## config.mk

```make
export PLATFORM = asap7
export DESIGN_NAME = lzw_stream_enc
export DESIGN_NICKNAME = d
export VERILOG_FILES = /design/src/rtl/lzw_stream_enc.sv
export SDC_FILE = /design/constraint.sdc
export NUM_CORES = 2
export LEC_CHECK = 0
export BUFFER_PORTS_ARGS = -buffer_cell BUFx2_ASAP7_75t_R
export CAP_MARGIN = 40
export CORE_MARGIN = 1
export CORE_UTILIZATION = 44
export CORNER = BC
export DETAILED_ROUTE_END_ITERATION = 6
export HOLD_SLACK_MARGIN = 12.0
export MAX_ROUTING_LAYER = M5
export PLACE_DENSITY = 0.7
export SKIP_LAST_GASP = 1
export SYNTH_ARGS = -nofsm -noshare
export SYNTH_HDL_FRONTEND = slang
export SYNTH_SLANG_ARGS = --single-unit
```

## constraint.sdc

```tcl
# times in ps, capacitances in fF
create_clock -name clk -period 1128 [get_ports clk]
set_clock_uncertainty 20 [all_clocks]
set_input_delay 56.4 -clock clk [delete_from_list [all_inputs] [get_ports clk]]
set_output_delay 56.4 -clock clk [all_outputs]
set_load 2 [all_outputs]
```

## src/rtl/lzw_stream_enc.sv

```systemverilog
// Streaming LZW encoder: valid/ready/last bytes in, fixed-width codes out, per-frame dictionary.
// Optional feature macro LZW_DICT_CLEAR_EN: emit a CLR code and restart the dictionary when it fills.
module lzw_stream_enc #(
    parameter int unsigned SYM_W      = 8,
    parameter int unsigned DICT_DEPTH = 64,
    parameter int unsigned CODE_W     = 12
) (
    input  logic              clk,
    input  logic              reset_n_i,
    input  logic              s_valid_i,
    input  logic [SYM_W-1:0]  s_data_i,
    input  logic              s_last_i,
    output logic              s_ready_o,
    output logic              m_valid_o,
    output logic [CODE_W-1:0] m_code_o,
    output logic              m_last_o,
    input  logic              m_ready_i,
    output logic              dict_full_o,
    output logic              busy_o
);

    localparam int unsigned LIT_N = 2**SYM_W;
    localparam int unsigned IDX_W = (DICT_DEPTH > 1) ? $clog2(DICT_DEPTH) : 1;
    localparam int unsigned CNT_W = $clog2(DICT_DEPTH + 1);
    localparam logic [CODE_W-1:0] LIT_BASE = CODE_W'(LIT_N);
    localparam logic [CNT_W-1:0]  CNT_FULL = CNT_W'(DICT_DEPTH);
`ifdef LZW_DICT_CLEAR_EN
    localparam logic [CODE_W-1:0] CLR_CODE = '1;
`endif

    generate
        if (2**CODE_W <= 2**SYM_W + DICT_DEPTH) begin : g_bad_cfg
            $error("lzw_stream_enc: CODE_W too narrow for SYM_W and DICT_DEPTH");
        end
    endgenerate

    typedef enum logic [2:0] {
        ST_IDLE  = 3'd0,
        ST_ACCUM = 3'd1,
        ST_FLUSH = 3'd2,
        ST_DONE  = 3'd3,
        ST_CLR   = 3'd4
    } state_t;

    state_t              r_state;
    state_t              w_state_nxt;
    logic [CODE_W-1:0]   r_str;
    logic [CNT_W-1:0]    r_count;
    logic                r_m_valid;
    logic [CODE_W-1:0]   r_m_code;
    logic                r_m_last;
    logic                r_dict_full;
    logic                r_busy;
    logic [CODE_W-1:0]   r_ent_prefix [DICT_DEPTH];
    logic [SYM_W-1:0]    r_ent_sym    [DICT_DEPTH];
`ifdef LZW_DICT_CLEAR_EN
    logic                r_pend_last;
    logic                w_pend_last_nxt;
`endif

    logic                w_slot_free;
    logic                w_s_fire;
    logic                w_m_fire;
    logic                w_full;
    logic                w_hit;
    logic [IDX_W-1:0]    w_hit_idx;
    logic [CODE_W-1:0]   w_hit_code;
    logic [IDX_W-1:0]    w_wr_idx;
    logic                w_load;
    logic [CODE_W-1:0]   w_load_code;
    logic                w_load_last;
    logic [CODE_W-1:0]   w_str_nxt;
    logic                w_add;
    logic                w_cnt_clr;
    logic                w_valid_nxt;
    logic [CNT_W-1:0]    w_count_nxt;

    assign w_slot_free = !r_m_valid || m_ready_i;
    assign s_ready_o   = ((r_state == ST_IDLE) || (r_state == ST_ACCUM)) && w_slot_free;
    assign w_s_fire    = s_valid_i && s_ready_o;
    assign w_m_fire    = r_m_valid && m_ready_i;
    assign w_full      = (r_count == CNT_FULL);
    assign w_hit_code  = LIT_BASE + CODE_W'(w_hit_idx);
    assign w_wr_idx    = IDX_W'(r_count);

    assign m_valid_o   = r_m_valid;
    assign m_code_o    = r_m_code;
    assign m_last_o    = r_m_last;
    assign dict_full_o = r_dict_full;
    assign busy_o      = r_busy;

    // Parallel match of (current string, incoming symbol) against the live entries.
    always_comb begin
        w_hit     = 1'b0;
        w_hit_idx = '0;
        for (int i = 0; i < int'(DICT_DEPTH); i++) begin
            if ((CNT_W'(i) < r_count) && (r_ent_prefix[i] == r_str) &&
                (r_ent_sym[i] == s_data_i)) begin
                w_hit     = 1'b1;
                w_hit_idx = IDX_W'(i);
            end
        end
    end

    always_ff @(posedge clk) begin
        if (!reset_n_i) begin
            r_state <= ST_IDLE;
        end else begin
            r_state <= w_state_nxt;
        end
    end

    always_comb begin
        w_state_nxt = r_state;
        case (r_state)
            ST_IDLE: begin
                if (w_s_fire) begin
                    w_state_nxt = s_last_i ? ST_FLUSH : ST_ACCUM;
                end
            end
            ST_ACCUM: begin
                if (w_s_fire) begin
                    w_state_nxt = s_last_i ? ST_FLUSH : ST_ACCUM;
`ifdef LZW_DICT_CLEAR_EN
                    if (!w_hit && w_full) begin
                        w_state_nxt = ST_CLR;
                    end
`endif
                end
            end
            ST_CLR: begin
`ifdef LZW_DICT_CLEAR_EN
                if (w_slot_free) begin
                    w_state_nxt = r_pend_last ? ST_FLUSH : ST_ACCUM;
                end
`else
                w_state_nxt = ST_IDLE;
`endif
            end
            ST_FLUSH: begin
                if (w_slot_free) begin
                    w_state_nxt = ST_DONE;
                end
            end
            ST_DONE: begin
                if (w_m_fire) begin
                    w_state_nxt = ST_IDLE;
                end
            end
            default: w_state_nxt = ST_IDLE;
        endcase
    end

    // Datapath controls: code loads, string update, dictionary growth/clear.
    always_comb begin
        w_load      = 1'b0;
        w_load_code = r_m_code;
        w_load_last = 1'b0;
        w_str_nxt   = r_str;
        w_add       = 1'b0;
        w_cnt_clr   = 1'b0;
`ifdef LZW_DICT_CLEAR_EN
        w_pend_last_nxt = r_pend_last;
`endif
        case (r_state)
            ST_IDLE: begin
                if (w_s_fire) begin
                    w_str_nxt = CODE_W'(s_data_i);
                end
            end
            ST_ACCUM: begin
                if (w_s_fire) begin
                    if (w_hit) begin
                        w_str_nxt = w_hit_code;
                    end else begin
                        w_load      = 1'b1;
                        w_load_code = r_str;
                        w_str_nxt   = CODE_W'(s_data_i);
                        w_add       = !w_full;
`ifdef LZW_DICT_CLEAR_EN
                        w_pend_last_nxt = s_last_i;
`endif
                    end
                end
            end
            ST_CLR: begin
`ifdef LZW_DICT_CLEAR_EN
                if (w_slot_free) begin
                    w_load      = 1'b1;
                    w_load_code = CLR_CODE;
                    w_cnt_clr   = 1'b1;
                end
`endif
            end
            ST_FLUSH: begin
                if (w_slot_free) begin
                    w_load      = 1'b1;
                    w_load_code = r_str;
                    w_load_last = 1'b1;
                end
            end
            ST_DONE: begin
                if (w_m_fire) begin
                    w_cnt_clr = 1'b1;
                    w_str_nxt = '0;
                end
            end
            default: ;
        endcase
    end

    always_comb begin
        w_valid_nxt = r_m_valid;
        if (w_load) begin
            w_valid_nxt = 1'b1;
        end else if (w_m_fire) begin
            w_valid_nxt = 1'b0;
        end
        w_count_nxt = r_count;
        if (w_cnt_clr) begin
            w_count_nxt = '0;
        end else if (w_add) begin
            w_count_nxt = r_count + CNT_W'(1);
        end
    end

    always_ff @(posedge clk) begin
        if (!reset_n_i) begin
            r_str       <= '0;
            r_count     <= '0;
            r_m_valid   <= 1'b0;
            r_m_code    <= '0;
            r_m_last    <= 1'b0;
            r_dict_full <= 1'b0;
            r_busy      <= 1'b0;
        end else begin
            r_str       <= w_str_nxt;
            r_count     <= w_count_nxt;
            r_m_valid   <= w_valid_nxt;
            r_dict_full <= (w_count_nxt == CNT_FULL);
            r_busy      <= (w_state_nxt != ST_IDLE) || w_valid_nxt;
            if (w_load) begin
                r_m_code <= w_load_code;
                r_m_last <= w_load_last;
            end else if (w_m_fire) begin
                r_m_last <= 1'b0;
            end
        end
    end

`ifdef LZW_DICT_CLEAR_EN
    always_ff @(posedge clk) begin
        if (!reset_n_i) begin
            r_pend_last <= 1'b0;
        end else begin
            r_pend_last <= w_pend_last_nxt;
        end
    end
`endif

    // Entry storage needs no reset: the entry count gates every match.
    always_ff @(posedge clk) begin
        if (w_add) begin
            r_ent_prefix[w_wr_idx] <= r_str;
            r_ent_sym[w_wr_idx]    <= s_data_i;
        end
    end

endmodule
```

==> metrics.cfg <==
[detailed_routing]
avgRoutedWirePerCell_um = 3.23
first_pass_iters = 6
ant_nets = 0
drtIter0Drc = 1031
vias = 52400
route.detailed.drc = 0
viasPerCell = 8.71
wl_um = 19400

[die]
die_w_um = 45.3
die_y_um = 45.3
coreArea_mm2 = 0.00187
initial_core_util_pct = 44.2
ioPinCount = 30
die_area_mm2 = 0.00205
num_rows = 160

[worst_setup_path]
cp_slowest_cell = DFFHQNx2
reg2reg_from = r_str[7]$_SDFFE_PN0P_
critical-path-top-delay-family = simple AND/OR/NAND/NOR gates
cp_cell_sequence = BUFx6f, XOR2x2, OR4x1, OR5x1, OR5x1, OR4x1, INVx1, NOR2x1, OA211x2, AND2x2, NAND2x1, NOR3x1, AND3x1, BUFx3, AND4x1, BUFx3, NAND2x1, OA21x2
slowest_delay_ps = 90
startpoint_type = flip-flop
worst-path-max-fanout = 48
crit_path_start = r_str[7]$_SDFFE_PN0P_
r2r_end = r_ent_prefix[33][3]$_DFFE_PP_
crit_arrival_ps = 790
ff2ff_setup_slack_ps = 385
cp_num_buf_inv = 4
critPathRequiredTime_ps = 1175
end_kind = flip-flop
rr_worst_depth = 18
worstSetupPathType = reg2reg

[placed_design]
numPortBuffers = 26
pre_cts_ws_ps = 417
dp.final_hpwl_um = 11700
routabilityCongestion = 0.649

[sta]
finalHoldViolCount = 0
setup_tns_ps = 0
fmax_ghz = 1.35
period_minus_slack_ps = 743
finalWorstSetupSlack_ps = 385
fin_crit_sh_pct = 65.8
slew_violations = 0
finalSetupViolCount = 0
relSlewSlack_pct = 11.5
worstMarginPinSlew_ps = 283
rsz0062_at_grt = false

[logic_synthesis]
yosys.area.top_type = DFFHQNx1
dominantRegCellSynth = DFFHQNx1
synthTopCellsByCount = DFFHQNx1 (1119), NAND2x1 (639), OA21x2 (634), AO21x1 (592), NOR2x1 (527)
yosysMostFrequentCell = DFFHQNx1
async_reset_ff_share_pct = 0
yosysWarnings = 1
avgSynthCellArea_um2 = 0.140
ys_seq_area_share_pct = 39.5
ys_ff_latch = 1119
ys_top_cells_by_area = DFFHQNx1 (40%), XOR2x2 (8.5%), XNOR2x2 (8.1%), OA21x2 (7.8%), NAND2x1 (6.8%)
synth.distinct_cells = 38
synth_area_um2 = 825
synthCells = 5881
post-synth-top-area-fraction_pct = 39.5

[clock_network]
cts-buffers-inserted = 56
cts-root-buf = BUFx16f
htree_levels = 2
clkTransAtPathRegs_ps = 14
max-clock-path-buffers = 3
cts_tree = built
clkSinkCount = 1119
clock_latency_ps = 81
cts_setup_buffers = 0

[pwr]
combPwrFrac_pct = 11.4
peakVddDrop_v = 0.00220
powerDensity_mw_per_mm2 = 3890
power_switching_share_pct = 22.8
p_seq_share_pct = 47.4
p_int_w = 0.00253
clkPwrFrac_pct = 41.2
leakage_nw = 619
p_switching_w = 0.000748

[global_route]
grt_max_degree = 76
grt_usage_pct = 14.2
grt_pass1_vias = 44700
grt_pass1_wl_um = 28000
grt-ovfl-total = 0

[final_layout]
area_growth_syn_to_layout_pct = 2.14
drive_gt1_share_pct = 33.7
antenna_cells = 0
layout.nets = 5581

[worst_hold_path]
hold_start = s_data_i[4]
holdPathStages = 3
hold_end = r_ent_sym[9][4]$_DFFE_PP_
hold_class = in2reg

[job]
max_cap_violations = 0

[outcome]
status = complete, no violations

power groups by stage:
| stage | clock network (W) | registers [W] | logic, W |
|---|---|---|---|
| after floorplan | 0 | 0.00160 | 0.000321 |
| after global placement | 0 | 0.00161 | 0.000366 |
| after detailed placement | 0 | 0.00161 | 0.000367 |
| after CTS | 0.00136 | 0.00156 | 0.000371 |
| after global routing | 0.00140 | 0.00155 | 0.000385 |
| final | 0.00135 | 0.00155 | 0.000374 |
area by class of cell:
class	instances	area, um2
fillers	8467	1030
multi-input cells	4083	452
flip-flops and latches	1119	326
clock buffers	92	30.5
repair buffers	123	12.8
well taps	401	11.7
inverters	182	8.09
clock inverters	11	1.05
tie cells	3	0.131
worst min-delay path, delay by kind of cell:
kind / cells / cell delay (ps)
compound gates: 1 / 28
buf+inv: 2 / 37
cells in the final DEF, fill, tap and decap left out, types with 5 or more instances in the layout:
master    netlist  layout
BUFx12          0      13
DFFHQNx1     1119    1110
INVx3           0       5
DFFHQNx2        0       9
AND5x1         28      28
OR4x1         156     156
OA211x2        27      27
INVx1         182     173
BUFx4f          4      10
OAI22x1        76      76
BUFx6f          4      17
AO21x1        592     592
INVx2           0       9
XOR2x2        436     436
AND4x1         46      46
AND2x4         16      16
AO22x1         61      61
OA21x2        634     634
OR3x1          25      25
XNOR2x2       418     418
BUFx2         340      49
NOR3x1          5       5
AND3x1         98      98
BUFx24          0      55
OA22x2          6       6
AND2x2         65      65
OR5x1          82      82
NOR2x1        527     527
NAND2x2        29      29
AO221x1        76      76
NAND2x1       639     639
OR2x2          10      10
BUFx3         148      57
BUFx16f         0       9
OAI21x1        11      11
logic make-up after synthesis:
group | share of synthesized area (%)
compound gates | 18.8
xor+xnor | 16.6
buf+inv | 5.66
flops | 39.5
other cells | 0.00530
simple gates | 19.4
flip-flops by register name (all words and copies together) (netlist names):
register	count
dict_full_o	1
r_ent_sym	512
busy_o	1
r_ent_prefix	576
r_state	2
m_last_o	1
r_count	7
m_code_o	9
r_str	9
m_valid_o	1
repair_timing:
action	4_1_cts	5_1_grt
gates resized for setup	0	0
endpoints found under the hold margin	66	0
hold buffers	22	0
worst max path at each step:
stage                                         end  slack (ps)  cells past startpoint
CTS                 r_ent_prefix[33][1]$_DFFE_PP_         422                     18
detailed placement  r_ent_prefix[33][3]$_DFFE_PP_         417                     19
global route        r_ent_prefix[33][6]$_DFFE_PP_         373                     18
global placement           dict_full_o$_SDFF_PN0_         378                     18
floorplan           r_ent_prefix[57][5]$_DFFE_PP_         643                     19
finish              r_ent_prefix[33][3]$_DFFE_PP_         385                     18
metrics by stage:
stage | total power [W] | instances | area, um2 | util (%) | hold WS, ps
after floorplan | 0.00192 | 5883 | 825 | - | 24.1
after global placement | 0.00197 | 5879 | 807 | 43.2 | 25.2
after detailed placement | 0.00198 | 5888 | 809 | 43.3 | 24.9
after CTS | 0.00328 | 6013 | 842 | 45.1 | 12.4
after global routing | 0.00333 | 6014 | 843 | 45.1 | 19.1
final | 0.00328 | 6014 | 843 | 45.1 | 22.5
per-layer routing:
layer	share of wire, %	up-vias	global-route usage [%]	wire length (um)
M1	-	19100	-	-
M2	41	29900	27.9	7880
M3	48	3177	22.3	9320
M4	9.8	219	1.54	1900
M5	1.6	0	1.23	302
M6	0	0	-	0
M7	0	-	-	0
No activity file was read; power rests on OpenSTA's default activity.
